===== config.mk =====
export PLATFORM = asap7
export DESIGN_NAME = uart_tx_msg_queue_flat
export DESIGN_NICKNAME = d
export VERILOG_FILES = /design/src/rtl/uart_txq_pkg.sv /design/src/rtl/uart_tx_msg_queue_if.sv /design/src/rtl/msg_fifo.sv /design/src/rtl/uart_tx_msg_queue.sv /design/src/flat_wrapper.sv
export SDC_FILE = /design/constraint.sdc
export NUM_CORES = 1
export LEC_CHECK = 0
export ABC_AREA = 0
export BUFFER_PORTS_ARGS = -buffer_cell BUFx2_ASAP7_75t_R
export CELL_PAD_IN_SITES_DETAIL_PLACEMENT = 2
export CELL_PAD_IN_SITES_GLOBAL_PLACEMENT = 2
export CORE_ASPECT_RATIO = 1.25
export CORE_MARGIN = 2
export CORE_UTILIZATION = 30
export CORNER = BC
export CTS_CLUSTER_SIZE = 20
export DETAILED_ROUTE_END_ITERATION = 8
export PLACE_DENSITY_LB_ADDON = 0.1
export SLEW_MARGIN = 10
export SYNTH_ARGS = -nofsm -noshare
export SYNTH_HDL_FRONTEND = slang
export SYNTH_HIERARCHICAL = 1
export SYNTH_MINIMUM_KEEP_SIZE = 0
export SYNTH_SLANG_ARGS = --single-unit

===== constraint.sdc =====
# times in ps, capacitances in fF
create_clock -name clk -period 225 [get_ports clk]
set_input_delay 45 -clock clk [delete_from_list [all_inputs] [get_ports clk]]
set_output_delay 45 -clock clk [all_outputs]
set_load 1 [all_outputs]

===== src/rtl/uart_txq_pkg.sv =====
// Shared types, widths and the checksum helper for the UART transmit message queue.
package uart_txq_pkg;

  localparam int unsigned MSG_W  = 16;
  localparam int unsigned BYTE_W = 8;

  typedef enum logic [2:0] {
    StIdle,
    StLoad,
    StWaitStart,
    StWaitDone,
    StGap
  } state_e;

  function automatic logic [BYTE_W-1:0] checksum(input logic [MSG_W-1:0] msg);
    return msg[MSG_W-1:BYTE_W] ^ msg[BYTE_W-1:0];
  endfunction

endpackage


===== src/rtl/uart_tx_msg_queue_if.sv =====
// Message-side and transmitter-side handshake bundle for uart_tx_msg_queue.
interface uart_tx_msg_queue_if;
  import uart_txq_pkg::*;

  logic              msg_WR;
  logic [MSG_W-1:0]  msg_DATA;
  logic              msg_FULL;
  logic              msg_EMPTY;
  logic              msg_OVF;
  logic [BYTE_W-1:0] Tx_Data;
  logic              Tx_WR;
  logic              Tx_EN;
  logic              Tx_BUSY;
  logic              tx_ERR;

  // Environment side: system pusher plus the transmitter's busy flag.
  modport master (
    output msg_WR, msg_DATA, Tx_BUSY,
    input  msg_FULL, msg_EMPTY, msg_OVF, Tx_Data, Tx_WR, Tx_EN, tx_ERR
  );

  modport slave (
    input  msg_WR, msg_DATA, Tx_BUSY,
    output msg_FULL, msg_EMPTY, msg_OVF, Tx_Data, Tx_WR, Tx_EN, tx_ERR
  );

endinterface


===== src/rtl/msg_fifo.sv =====
// Synchronous FIFO with wrap-bit pointers; a pop in the same cycle frees a slot for a push.
module msg_fifo #(
  parameter int unsigned DEPTH = 4,
  parameter int unsigned WIDTH = 16
) (
  input  logic             clk,
  input  logic             reset,
  input  logic             wr,
  input  logic [WIDTH-1:0] wdata,
  input  logic             rd,
  output logic [WIDTH-1:0] rdata,
  output logic             full,
  output logic             empty,
  output logic             wr_accept
);

  localparam int unsigned AW = $clog2(DEPTH);

  logic [AW:0]      wptr_q, rptr_q;
  logic [WIDTH-1:0] mem_q [DEPTH];
  logic             rd_en;

  assign empty     = (wptr_q == rptr_q);
  assign full      = (wptr_q[AW] != rptr_q[AW]) && (wptr_q[AW-1:0] == rptr_q[AW-1:0]);
  assign rd_en     = rd && !empty;
  assign wr_accept = wr && (!full || rd_en);
  assign rdata     = mem_q[rptr_q[AW-1:0]];

  always_ff @(posedge clk or negedge reset) begin
    if (!reset) begin
      wptr_q <= '0;
      rptr_q <= '0;
    end else begin
      if (wr_accept) wptr_q <= wptr_q + 1'b1;
      if (rd_en)     rptr_q <= rptr_q + 1'b1;
    end
  end

  always_ff @(posedge clk) begin
    if (wr_accept) mem_q[wptr_q[AW-1:0]] <= wdata;
  end

endmodule


===== src/rtl/uart_tx_msg_queue.sv =====
// Buffers 16-bit messages and feeds them high byte first to the UART transmitter.
// Define UART_TXQ_CHECKSUM_EN to append an XOR checksum byte to every message.
module uart_tx_msg_queue
  import uart_txq_pkg::*;
#(
  parameter int unsigned DEPTH         = 4,
  parameter int unsigned START_TIMEOUT = 65535
) (
  input logic               clk,
  input logic               reset,
  uart_tx_msg_queue_if.slave bus
);

`ifdef UART_TXQ_CHECKSUM_EN
  localparam logic [1:0] LastIdx = 2'd2;
`else
  localparam logic [1:0] LastIdx = 2'd1;
`endif
  localparam logic [15:0] TimeoutVal = 16'(START_TIMEOUT);

  state_e            state_q;
  logic [MSG_W-1:0]  msg_q;
  logic [1:0]        byte_idx_q;
  logic [15:0]       cnt_q, cnt_inc;
  logic [BYTE_W-1:0] tx_data_q, byte_sel;
  logic              tx_wr_q, tx_en_q, tx_err_q, ovf_q;
  logic              busy_meta_q, busy_sync_q, busy_prev_q, busy_rise, busy_fall;
  logic [MSG_W-1:0]  fifo_rdata;
  logic              fifo_full, fifo_empty, fifo_wr_accept;

  msg_fifo #(
    .DEPTH(DEPTH),
    .WIDTH(MSG_W)
  ) u_fifo (
    .clk      (clk),
    .reset    (reset),
    .wr       (bus.msg_WR),
    .wdata    (bus.msg_DATA),
    .rd       (state_q == StIdle),
    .rdata    (fifo_rdata),
    .full     (fifo_full),
    .empty    (fifo_empty),
    .wr_accept(fifo_wr_accept)
  );

  // Tx_BUSY comes from another clock domain; edges are taken after two flops.
  always_ff @(posedge clk or negedge reset) begin
    if (!reset) begin
      busy_meta_q <= 1'b0;
      busy_sync_q <= 1'b0;
      busy_prev_q <= 1'b0;
    end else begin
      busy_meta_q <= bus.Tx_BUSY;
      busy_sync_q <= busy_meta_q;
      busy_prev_q <= busy_sync_q;
    end
  end

  assign busy_rise = busy_sync_q && !busy_prev_q;
  assign busy_fall = !busy_sync_q && busy_prev_q;
  assign cnt_inc   = (cnt_q == 16'hFFFF) ? cnt_q : cnt_q + 16'd1;

  always_comb begin
    byte_sel = msg_q[MSG_W-1:BYTE_W];
    case (byte_idx_q)
      2'd1: byte_sel = msg_q[BYTE_W-1:0];
`ifdef UART_TXQ_CHECKSUM_EN
      2'd2: byte_sel = checksum(msg_q);
`endif
      default: ;
    endcase
  end

  always_ff @(posedge clk or negedge reset) begin
    if (!reset) begin
      state_q    <= StIdle;
      msg_q      <= '0;
      byte_idx_q <= '0;
      cnt_q      <= '0;
      tx_data_q  <= '0;
      tx_wr_q    <= 1'b0;
      tx_en_q    <= 1'b0;
      tx_err_q   <= 1'b0;
    end else begin
      tx_wr_q <= 1'b0;
      case (state_q)
        StIdle: begin
          if (!fifo_empty) begin
            msg_q      <= fifo_rdata;
            byte_idx_q <= '0;
            state_q    <= StLoad;
          end
        end
        StLoad: begin
          tx_data_q <= byte_sel;
          tx_en_q   <= 1'b1;
          tx_wr_q   <= 1'b1;
          cnt_q     <= '0;
          state_q   <= StWaitStart;
        end
        StWaitStart: begin
          if (busy_rise) begin
            state_q <= StWaitDone;
          end else if (cnt_inc == TimeoutVal) begin
            // Abort: the rest of this message is skipped by jumping to the last index.
            cnt_q      <= cnt_inc;
            tx_err_q   <= 1'b1;
            tx_en_q    <= 1'b0;
            byte_idx_q <= LastIdx;
            state_q    <= StGap;
          end else begin
            cnt_q <= cnt_inc;
          end
        end
        StWaitDone: begin
          if (busy_fall) begin
            tx_en_q <= 1'b0;
            state_q <= StGap;
          end
        end
        StGap: begin
          if (byte_idx_q != LastIdx) begin
            byte_idx_q <= byte_idx_q + 2'd1;
            state_q    <= StLoad;
          end else begin
            state_q <= StIdle;
          end
        end
        default: state_q <= StIdle;
      endcase
    end
  end

  always_ff @(posedge clk or negedge reset) begin
    if (!reset) begin
      ovf_q <= 1'b0;
    end else if (bus.msg_WR && !fifo_wr_accept) begin
      ovf_q <= 1'b1;
    end
  end

  assign bus.msg_FULL  = fifo_full;
  assign bus.msg_EMPTY = fifo_empty && (state_q == StIdle);
  assign bus.msg_OVF   = ovf_q;
  assign bus.Tx_Data   = tx_data_q;
  assign bus.Tx_WR     = tx_wr_q;
  assign bus.Tx_EN     = tx_en_q;
  assign bus.tx_ERR    = tx_err_q;

endmodule


===== src/flat_wrapper.sv =====
// flat-port wrapper written by rule: the top's interface ports become plain ports
module uart_tx_msg_queue_flat import uart_txq_pkg::*;
#(
  parameter int unsigned DEPTH         = 4,
  parameter int unsigned START_TIMEOUT = 65535
)
  (clk, reset, bus_msg_WR, bus_msg_DATA, bus_Tx_BUSY, bus_msg_FULL, bus_msg_EMPTY, bus_msg_OVF, bus_Tx_Data, bus_Tx_WR, bus_Tx_EN, bus_tx_ERR);
  uart_tx_msg_queue_if bus_i ();
  input logic clk;
  input logic reset;
  input wire logic [$bits(bus_i.msg_WR)-1:0] bus_msg_WR;
  input wire logic [$bits(bus_i.msg_DATA)-1:0] bus_msg_DATA;
  input wire logic [$bits(bus_i.Tx_BUSY)-1:0] bus_Tx_BUSY;
  output wire logic [$bits(bus_i.msg_FULL)-1:0] bus_msg_FULL;
  output wire logic [$bits(bus_i.msg_EMPTY)-1:0] bus_msg_EMPTY;
  output wire logic [$bits(bus_i.msg_OVF)-1:0] bus_msg_OVF;
  output wire logic [$bits(bus_i.Tx_Data)-1:0] bus_Tx_Data;
  output wire logic [$bits(bus_i.Tx_WR)-1:0] bus_Tx_WR;
  output wire logic [$bits(bus_i.Tx_EN)-1:0] bus_Tx_EN;
  output wire logic [$bits(bus_i.tx_ERR)-1:0] bus_tx_ERR;
  assign bus_i.msg_WR = bus_msg_WR;
  assign bus_i.msg_DATA = bus_msg_DATA;
  assign bus_i.Tx_BUSY = bus_Tx_BUSY;
  assign bus_msg_FULL = bus_i.msg_FULL;
  assign bus_msg_EMPTY = bus_i.msg_EMPTY;
  assign bus_msg_OVF = bus_i.msg_OVF;
  assign bus_Tx_Data = bus_i.Tx_Data;
  assign bus_Tx_WR = bus_i.Tx_WR;
  assign bus_Tx_EN = bus_i.Tx_EN;
  assign bus_tx_ERR = bus_i.tx_ERR;
  uart_tx_msg_queue #(.DEPTH(DEPTH), .START_TIMEOUT(START_TIMEOUT)) u_core (.clk(clk), .reset(reset), .bus(bus_i));
endmodule

==> results of run 1 <==
registers in the layout, summed over array words and instances, names as in the netlist, 2 cells and up:
| signal | cells |
|---|---|
| u_core/state_q | 3 |
| u_core/byte_idx_q | 2 |
| u_core/cnt_q | 16 |
| u_core/u_fifo/wptr_q | 3 |
| u_core/msg_q | 16 |
| u_core/u_fifo/mem_q | 64 |
| u_core/u_fifo/rptr_q | 3 |
| u_core/bus.Tx_Data | 8 |
how the worst max path moves through the flow:
| stage | cells after the start | start | to |
|---|---|---|---|
| 2_1_floorplan | 8 | u_core/cnt_q[0] | u_core/byte_idx_q[1] |
| 3_3_place_gp | 8 | u_core/cnt_q[7] | u_core/byte_idx_q[1] |
| 3_5_place_dp | 7 | u_core/cnt_q[10] | u_core/state_q[2] |
| 4_1_cts | 5 | u_core/u_fifo/rptr_q[0] | bus_msg_EMPTY |
| 5_1_grt | 5 | u_core/u_fifo/rptr_q[1] | bus_msg_EMPTY |
| 6_report | 5 | u_core/u_fifo/rptr_q[0] | bus_msg_EMPTY |
repair_timing:
item,in CTS,in global routing
setup endpoints to repair,2,11
gates resized for setup,9,3
endpoints found under the hold margin,12,0
gates cloned,0,1
setup buffers,12,8
pin swaps,4,10
hold buffers,5,0
kinds of logic (layout without fill, tap and decap cells):
| group | Yosys count | count (layout) |
|---|---|---|
| flops | 122 | 122 |
| xor+xnor | 13 | 13 |
| other cells | 2 | 58 |
| buf+inv | 158 | 252 |
| compound gates | 204 | 204 |
| simple gates | 205 | 205 |
per-layer routing:
layer / vias to the layer above / routed length [µm] / share of wire (%) / global-route usage (%)
M2: 3617 / 897 / 40 / 12.0
M1: 2560 / - / - / -
M5: 0 / 35 / 1.6 / 1.21
M7: - / 0 / 0 / 0
M6: 0 / 0 / 0 / 0
M3: 160 / 1210 / 54 / 13.3
M4: 28 / 81 / 3.7 / 1.69
layout make-up:
| type | count | area, µm² |
|---|---|---|
| Clock inverter | 4 | 0.292 |
| Multi-Input combinational cell | 422 | 43.2 |
| Sequential cell | 122 | 40.6 |
| Fill cell | 1799 | 194 |
| Tie cell | 58 | 2.54 |
| Tap cell | 144 | 4.20 |
| Timing Repair Buffer | 113 | 10.0 |
| Inverter | 108 | 4.74 |
| Clock buffer | 27 | 5.13 |
worst min-delay path, stage by stage:
cell,delay [ps]
BUFx2,10
BUFx2,12
BUFx2,12
placed cells by master (no fill, tap or decap), drive strengths merged:
| cell type | instances |
|---|---|
| BUF | 140 |
| AO21 | 117 |
| INV | 112 |
| DFFHQN | 64 |
| AND3 | 60 |
| DFFASRHQN | 58 |
| TIEHI | 58 |
| NOR2 | 37 |
| NAND2 | 36 |
| OR3 | 31 |
| OA211 | 30 |
| OA21 | 28 |
| AND2 | 10 |
| XNOR2 | 10 |
| OR4 | 9 |
| OAI21 | 8 |
| NOR3 | 8 |
| AOI21 | 7 |
| OA31 | 5 |
| OR2 | 5 |
| OR5 | 4 |
| AOI211 | 3 |
| AND4 | 3 |
| XOR2 | 3 |
| NAND3 | 2 |
| AO211 | 1 |
| AO22 | 1 |
| AO32 | 1 |
| AO31 | 1 |
| OAI22 | 1 |
| OA22 | 1 |
per-stage QoR:
step / cell area (µm²) / power, mW / hold WS [ps]
detailed placement: 103 / 3.90 / 31.5
global route: 111 / 5.10 / 1.81
CTS: 110 / 4.95 / 2.59
finish: 111 / 4.89 / 5.91
floorplan: 95.6 / 3.57 / 28.1
global placement: 103 / 3.86 / 31.2
power breakdown:
group | leakage (nW) | switching [mW] | internal, mW
clock | 5.00 | 0.345 | 0.632
sequential | 16.3 | 0.201 | 1.35
combinational | 42.0 | 1.16 | 1.21
==> impl_metrics.json, run 1 <==
{
  "r2r_end": "u_core/byte_idx_q[1]",
  "synth_most_common_cell": "INVx1",
  "final_nets": 862,
  "crit_buf_inv": 2,
  "synth.distinct_cells": 43,
  "r2r-start": "u_core/cnt_q[8]",
  "ys_ff_latch": 122,
  "cts.clk_slew.worst_paths_ps": 11,
  "grt_max_degree": 67,
  "crit_path_start_kind": "flip-flop",
  "syn_to_final_growth_pct": 19.0,
  "whs_endpoint": "u_core/busy_meta_q",
  "grt_pass1_vias": 6480,
  "diodes": 0,
  "max_stage_delay_ps": 49,
  "layoutNonFillerInstCount": 998,
  "tns_ps": -19.5,
  "pwr_density_cell_mw_per_mm2": 44200,
  "synth_async_sr_flop_share_pct": 47.5,
  "cts_buffers": 17,
  "syn_avg_cell_area_um2": 0.132,
  "placedCellCount": 943,
  "maxCapViolations": 0,
  "worst_skew_pair.late_latency_ps": 63,
  "synth_top_flop_cell": "DFFHQNx1",
  "fin_ws_ps": -14.3,
  "die_area_um2": 468,
  "layout-drive-gt1-share_pct": 32.1,
  "utilization_pct": 36.4,
  "p_leak_nw": 63.3,
  "skew_ps": 5.21,
  "synthCells": 704,
  "drc": 0,
  "cts_max_level": 4,
  "fmax_mhz": 4180,
  "max_slew_margin_pct": 64.0,
  "synthTopCellsByCount": "108 x INVx1, 88 x AO21x1, 64 x DFFHQNx1",
  "worst_slew_pin_slew_ps": 115,
  "path_max_fanout": 2,
  "synth_comb_area_leader": "compound AO/OA/AOI/OAI gates",
  "fin_crit_sh_pct": 106,
  "hold_class": "input port to flip-flop",
  "cts.sinks": 122,
  "grt_pass1_wl_um": 3480,
  "die_width_um": 19.8,
  "peakVddDrop_mv": 9.95,
  "critPathCaptureType": "output port",
  "rsz0062_at_grt": "yes",
  "crit_required_ps": 180,
  "start_util_pct": 30.6,
  "dp_slack_ps": 3.54,
  "grtUsageTotal_pct": 5.87,
  "ios": 34,
  "syn_area_um2": 93.0,
  "holdPathStages": 3,
  "antenna_left": 0,
  "fin_crit_ps": 239,
  "drtIter0Drc": 96,
  "dp_hpwl_um": 1590,
  "fp-row-count": 72,
  "clockRootBuffer": "BUFx4",
  "routed_wl_um": 2220,
  "core_area_um2": 304,
  "status": "finished with violations",
  "synth_xor_xnor_area_share_pct": 2.30,
  "reg2reg_slack_ps": 4,
  "synthAdderAreaFrac_pct": 0,
  "first_pass_iters": 4,
  "synth_top_area_share_pct": 23.6,
  "clockBufferDepth": 2,
  "via_per_inst": 6.38,
  "synthTopCellsByArea": "DFFASRHQNx1 24%, DFFHQNx1 20%, AO21x1 8.3%",
  "worst_r2r_path_depth": 6,
  "grt-ovfl-total": 0,
  "setup_viol": 2,
  "min_from": "bus_Tx_BUSY",
  "crit_chain": "XOR2x1 -> OR3x1 -> INVx2 -> AND2x4 -> BUFx6f",
  "violations": "setup timing",
  "ys_warn_count": 34,
  "yosysTopAreaCell": "DFFASRHQNx1",
  "seq_area_frac_synth_pct": 43.7,
  "cp_top_family": "flip-flops",
  "io_buffers": 33,
  "synth-simple-area-share_pct": 20.7,
  "arrival_ps": 194,
  "slew_viol_final": 0,
  "routabilityCongestion": 0.557,
  "cts_tree": "built",
  "vias": 6365,
  "worst-setup-path-type": "flip-flop to output port",
  "synth_compound_area_share_pct": 23.0,
  "die_h_um": 23.7,
  "crit_slowest_cell": "DFFASRHQNx1",
  "finalHoldViolCount": 0,
  "wire_per_inst_um": 2.22
}
Power figures use the tool's default switching activity.
==> inputs of run 2 (changes only) <==
ABC_AREA = 1   (was 0)
==> run 2 against run 1 <==
Net effect: the run still ends with setup timing unresolved; global-route usage up 0.30 points; clock power grew 36%; core utilization increased by 0.82 points; wire length is 17% higher; total power increased by 17%; hold slack worse by 0.81 ps; fmax down 1.1%; setup slack worse by 2.7 ps; non-clock buffer count increased by 21; sequential power about the same; critical endpoint unchanged; largest cell class unchanged; largest power group unchanged.
==> impl_metrics.json, run 2 <==
{
  "status": "finished with violations",
  "violations": "setup timing",
  "die_area_um2": 527,
  "fin_ws_ps": -17.0,
  "rsz0062_at_grt": "yes",
  "fin_crit_sh_pct": 108,
  "synth.distinct_cells": 32,
  "syn_to_final_growth_pct": 21.2,
  "slew_viol_final": 0,
  "fin_area_um2": 130,
  "syn_avg_cell_area_um2": 0.134,
  "fp-row-count": 77,
  "arrival_ps": 197,
  "maxCapViolations": 0,
  "timing.hold.ws_ps": 5.09,
  "netSwitchingPower_mw": 2.25,
  "routabilityCongestion": 0.549,
  "seq_area_frac_synth_pct": 37.8,
  "m2_length_um": 987,
  "clockBufferDepth": 2,
  "die_h_um": 25.2,
  "grtUsageTotal_pct": 6.17,
  "layout-drive-gt1-share_pct": 26.1,
  "fill_cells": 2012,
  "synth_most_common_cell": "INVx1",
  "path_max_fanout": 2,
  "drc": 0,
  "via_per_inst": 6.27,
  "critPathCaptureType": "output port",
  "io_buffers": 33,
  "crit_required_ps": 180,
  "setup_viol": 7,
  "cts_buffers": 17,
  "pwr_density_cell_mw_per_mm2": 44000,
  "cts.sinks": 122,
  "grt_pass1_wl_um": 4020,
  "ys_warn_count": 34,
  "p_leak_nw": 74.7,
  "drtIter0Drc": 130,
  "grt_pass1_vias": 7197,
  "synthTopCellsByCount": "123 x INVx1, 108 x NAND2x1, 89 x OAI21x1",
  "power_frac_comb_pct": 49.4,
  "synth_top_flop_cell": "DFFHQNx1",
  "diodes": 0,
  "yosysTopAreaCell": "DFFASRHQNx1",
  "fin_crit_ps": 242,
  "place_area_um2": 119,
  "worst_skew_pair.late_latency_ps": 63,
  "power.internal_mw": 3.47,
  "vias": 7040,
  "grt-ovfl-total": 0,
  "ys_ff_latch": 122,
  "clkPwrFrac_pct": 23.3,
  "skew_ps": 3.90,
  "final_nets": 975,
  "dr_wl_m4_um": 96,
  "crit_path_start_kind": "flip-flop",
  "synthCells": 804,
  "cts.clk_slew.worst_paths_ps": 12,
  "syn_area_um2": 107,
  "start_util_pct": 30.7,
  "die_width_um": 20.9,
  "synth_async_sr_flop_share_pct": 47.5,
  "routed_wl_um": 2590,
  "switching_share_pct": 39.3,
  "hold_class": "input port to flip-flop",
  "ios": 34,
  "max_slew_margin_pct": 63.5,
  "first_pass_iters": 3,
  "fmax_mhz": 4130,
  "clockRootBuffer": "BUFx4",
  "pwr-share-seq_pct": 27.4,
  "final_cell_mix": "123 x INVx1, 102 x NAND2x1, 89 x OAI21x1, 79 x BUFx3, 71 x NAND3x1",
  "largest_register_ffs": 64,
  "finalHoldViolCount": 0,
  "cts_tree": "built",
  "wire_per_inst_um": 2.31,
  "antenna_left": 0,
  "final_common_cell": "INVx1",
  "synth_top_area_share_pct": 20.5,
  "dr_wl_m3_um": 1470,
  "dp_hpwl_um": 1920,
  "worst-setup-path-type": "flip-flop to output port",
  "synthTopCellsByArea": "DFFASRHQNx1 20%, DFFHQNx1 17%, NAND3x1 11%",
  "peakVddDrop_mv": 9.97,
  "tns_ps": -45.4,
  "grt_max_degree": 59,
  "cts_max_level": 4,
  "core_area_um2": 350,
  "worst_slew_pin_slew_ps": 117
}
## run 2: path summary, 6_finish.rpt
check	from	to	slack (ps)	cells past startpoint
worst min-delay path	bus_msg_DATA[15]	u_core/u_fifo/mem_q[1][15]	5	3
worst max register to register	u_core/cnt_q[1]	u_core/bus.Tx_EN	-9	11
max in group asynchronous	reset	u_core/cnt_q[8]	165	4
worst min register to register	u_core/busy_meta_q	u_core/busy_sync_q	32	1
worst max-delay path	u_core/u_fifo/wptr_q[0]	bus_msg_EMPTY	-17	5
min in group asynchronous	reset	u_core/bus.Tx_WR	16	4
## run 2: timing repair
item / in CTS / in global routing
endpoints found under the setup margin: 9 / 23
cloned: 1 / 1
gates resized for setup: 19 / 5
pin swaps: 27 / 21
hold buffers: 4 / 1
hold endpoints to repair: 18 / 1
setup buffers: 16 / 6
## run 2: power by group through the flow
stage               logic, mW  clock network [mW]  registers (mW)
floorplan                2.32                   0            1.56
global placement         2.70                   0            1.59
detailed placement       2.74                   0            1.60
CTS                      2.83                1.35            1.57
global route             2.99                1.38            1.59
finish                   2.83                1.33            1.57
## run 2: cell families after synthesis
group                  after synthesis  share of synthesized area [%]
AO/OA/AOI/OAI                      216                           22.5
XOR/XNOR                            11                           1.66
other                                2                         0.0814
buffers and inverters              183                           10.1
AND/OR/NAND/NOR                    270                           27.9
flip-flops                         122                           37.8
## run 2: area by class of cell
cell class              count  area (µm²)  share of cell area, %
inverters                 124        5.44                   4.17
clock buffers              27        7.13                   5.47
well taps                 154        4.49                   3.45
tie cells                  58        2.54                   1.95
clock inverters             5       0.656                  0.504
multi-input cells         498        57.1                   43.9
flip-flops and latches    122        40.6                   31.2
repair buffers            134        12.2                   9.39
## run 2: worst max-delay path: stages (launching register included)
cell and delay, ps:
DFFASRHQNx1 48, XOR2x1 23, NOR2x1 13, AND2x4 17, AND3x4 20, BUFx6f 12
## run 2: layer usage
metal	global-route usage (%)	share of wire (%)
M2	12.3	38
M3	14.3	57
M4	1.63	3.7
M5	1.38	1.5
M6	0	0
M7	0	0
## run 2: per-stage QoR
stage               std cells  total power, mW  utilization (%)  setup WS [ps]
global route             1122             5.95             37.2          -26.8
detailed placement       1062             4.34             33.9          -7.99
CTS                      1114             5.75             36.9          -21.9
global placement         1062             4.29             33.9          -4.90
finish                   1122             5.73             37.2          -17.0
floorplan                 860             3.88                -          -16.5
==> inputs of run 3 (changes only) <==
CORE_UTILIZATION = 38   (was 30)
GPL_TIMING_DRIVEN = 0   (was unset)
==> run 3 against run 2 <==
Net effect: the run still ends with setup timing unresolved; clock skew grew 0.28 ps; sequential power hardly changed; clock power shrank 36%; non-clock buffer count is 12 lower; critical endpoint is now u_core/byte_idx_q[1]; largest cell class unchanged.
==> impl_metrics.json, run 3 (synthesis gave the netlist of run 2 again) <==
{
  "skew_ps": 4.17,
  "reg2reg_slack_ps": -18,
  "diodes": 0,
  "cts_tree": "built",
  "max_stage_delay_ps": 51,
  "syn_to_final_growth_pct": 16.4,
  "whs_endpoint": "u_core/busy_meta_q",
  "grt-ovfl-total": 0,
  "pwr-share-seq_pct": 29.6,
  "routed_wl_um": 2590,
  "utilization_pct": 44.9,
  "crit_chain": "NOR2x2 -> NAND2x2 -> NOR2x2 -> BUFx6f -> BUFx6f -> NAND2x2 -> NAND2x1 -> OAI21x1 -> NAND3x1 -> OAI21x1 -> NAND3x1 -> NAND2x2",
  "pwr_density_cell_mw_per_mm2": 42300,
  "power.internal_mw": 3.08,
  "place_area_um2": 115,
  "die_area_um2": 434,
  "grtUsageTotal_pct": 7.29,
  "r2r_end": "u_core/byte_idx_q[1]",
  "dp_hpwl_um": 1980,
  "crit_path_start_kind": "flip-flop",
  "clockRootBuffer": "BUFx4",
  "crit_buf_inv": 2,
  "holdPathStages": 3,
  "antenna_left": 0,
  "ios": 34,
  "cts_buffers": 17,
  "die_h_um": 22.8,
  "fin_ws_ps": -18.4,
  "fin_crit_ps": 243,
  "rsz0062_at_grt": "yes",
  "fmax_mhz": 4110,
  "cp_common_cell": "NAND2x2",
  "die_width_um": 19.0,
  "p_leak_nw": 69.2,
  "fp-row-count": 69,
  "grt_pass1_wl_um": 3980,
  "hold_class": "input port to flip-flop",
  "drtIter0Drc": 83,
  "arrival_ps": 291,
  "io_buffers": 17,
  "max_slew_margin_pct": 31.8,
  "crit_slowest_cell": "DFFASRHQNx1",
  "tns_ps": -117,
  "finalHoldViolCount": 0,
  "worst-setup-path-type": "flip-flop to flip-flop",
  "worst_skew_pair.late_latency_ps": 62,
  "grt_pass1_vias": 7312,
  "violations": "setup timing",
  "dr_wl_m4_um": 90,
  "r2r-start": "u_core/cnt_q[1]",
  "cp_top_family": "simple AND/OR/NAND/NOR gates",
  "final_cell_mix": "120 x INVx1, 104 x NAND2x1, 89 x OAI21x1, 73 x NAND3x1, 64 x DFFHQNx1",
  "fin_crit_sh_pct": 108,
  "clockBufferDepth": 2,
  "path_max_fanout": 6,
  "power_mw": 5.29,
  "wire_per_inst_um": 2.37,
  "fin_area_um2": 125,
  "critPathCaptureType": "flip-flop",
  "switching_share_pct": 41.8,
  "peakVddDrop_mv": 8.96,
  "cts.sinks": 122,
  "min_from": "bus_Tx_BUSY",
  "layout-drive-gt1-share_pct": 24.8,
  "crit_required_ps": 273,
  "power_frac_comb_pct": 54.4,
  "largest_register_ffs": 64,
  "final_common_cell": "INVx1",
  "worst_slew_pin_slew_ps": 218,
  "core_area_um2": 279,
  "m2_length_um": 932,
  "crit_cells": 12,
  "routabilityCongestion": 0.563,
  "dr_wl_m3_um": 1530,
  "worst_r2r_path_depth": 12,
  "netSwitchingPower_mw": 2.21,
  "status": "finished with violations",
  "final_nets": 962,
  "first_pass_iters": 3,
  "cts_max_level": 4,
  "slew_viol_final": 0,
  "cts.clk_slew.worst_paths_ps": 12,
  "via_per_inst": 6.47,
  "maxCapViolations": 0,
  "start_util_pct": 38.6,
  "vias": 7054,
  "drc": 0,
  "fill_cells": 1756,
  "setup_viol": 8,
  "grt_max_degree": 59,
  "clkPwrFrac_pct": 16.0
}
## run 3: layer usage
layer  track usage, %  vias to the layer above  share of wire (%)
M7                  0                        -                  0
M6                  0                        0                  0
M2               13.5                     4093                 36
M3               17.9                      144                 59
M4               1.88                       28                3.5
M5               1.34                        0                1.4
M1                  -                     2789                  -
## run 3: tightest hold or removal path, delay by kind of cell
kind	cells	cell delay (ps)
buffers and inverters	3	35
## run 3: worst max path at each step
| stage | from | to |
|---|---|---|
| global placement | u_core/cnt_q[0] | u_core/bus.Tx_EN |
| floorplan | u_core/cnt_q[0] | u_core/bus.Tx_EN |
| CTS | u_core/u_fifo/rptr_q[0] | bus_msg_EMPTY |
| finish | u_core/cnt_q[1] | u_core/byte_idx_q[1] |
| detailed placement | u_core/cnt_q[0] | u_core/state_q[1] |
| global route | u_core/cnt_q[1] | u_core/bus.Tx_EN |
## run 3: layout make-up
cell class | instances | area, µm² | share of cell area (%)
multi-input combinational | 497 | 56.5 | 45.2
sequential | 122 | 40.6 | 32.5
timing repair buffer | 67 | 5.95 | 4.76
inverter | 124 | 5.51 | 4.41
buffer | 55 | 5.34 | 4.27
clock buffer | 26 | 4.32 | 3.45
tap | 138 | 4.02 | 3.22
tie | 58 | 2.54 | 2.03
clock inverter | 4 | 0.233 | 0.187
## run 3: power groups by stage
stage               Sequential, mW  Combinational, mW  Clock, mW
floorplan                     1.56               2.32          0
global placement              1.58               2.66          0
detailed placement            1.59               2.71          0
CTS                           1.57               2.84      0.857
global route                  1.59               3.02      0.882
finish                        1.57               2.88      0.845
## run 3: repair_timing
item                                    CTS  global route
gates resized for setup                  24            12
hold buffers                              3             0
hold endpoints to repair                  2             0
setup buffers                            34            12
pin swaps                                19            15
cloned                                    0             1
endpoints found under the setup margin   31            41
## run 3: metrics by stage
step / hold WS [ps] / worst slack (ps) / instances
after floorplan: 28.1 / -16.5 / 860
after global placement: 32.3 / -43.1 / 1015
after detailed placement: 32.4 / -44.7 / 1015
after CTS: 3.54 / -24.0 / 1081
after global routing: 2.43 / -28.9 / 1091
final: 5.39 / -18.4 / 1091
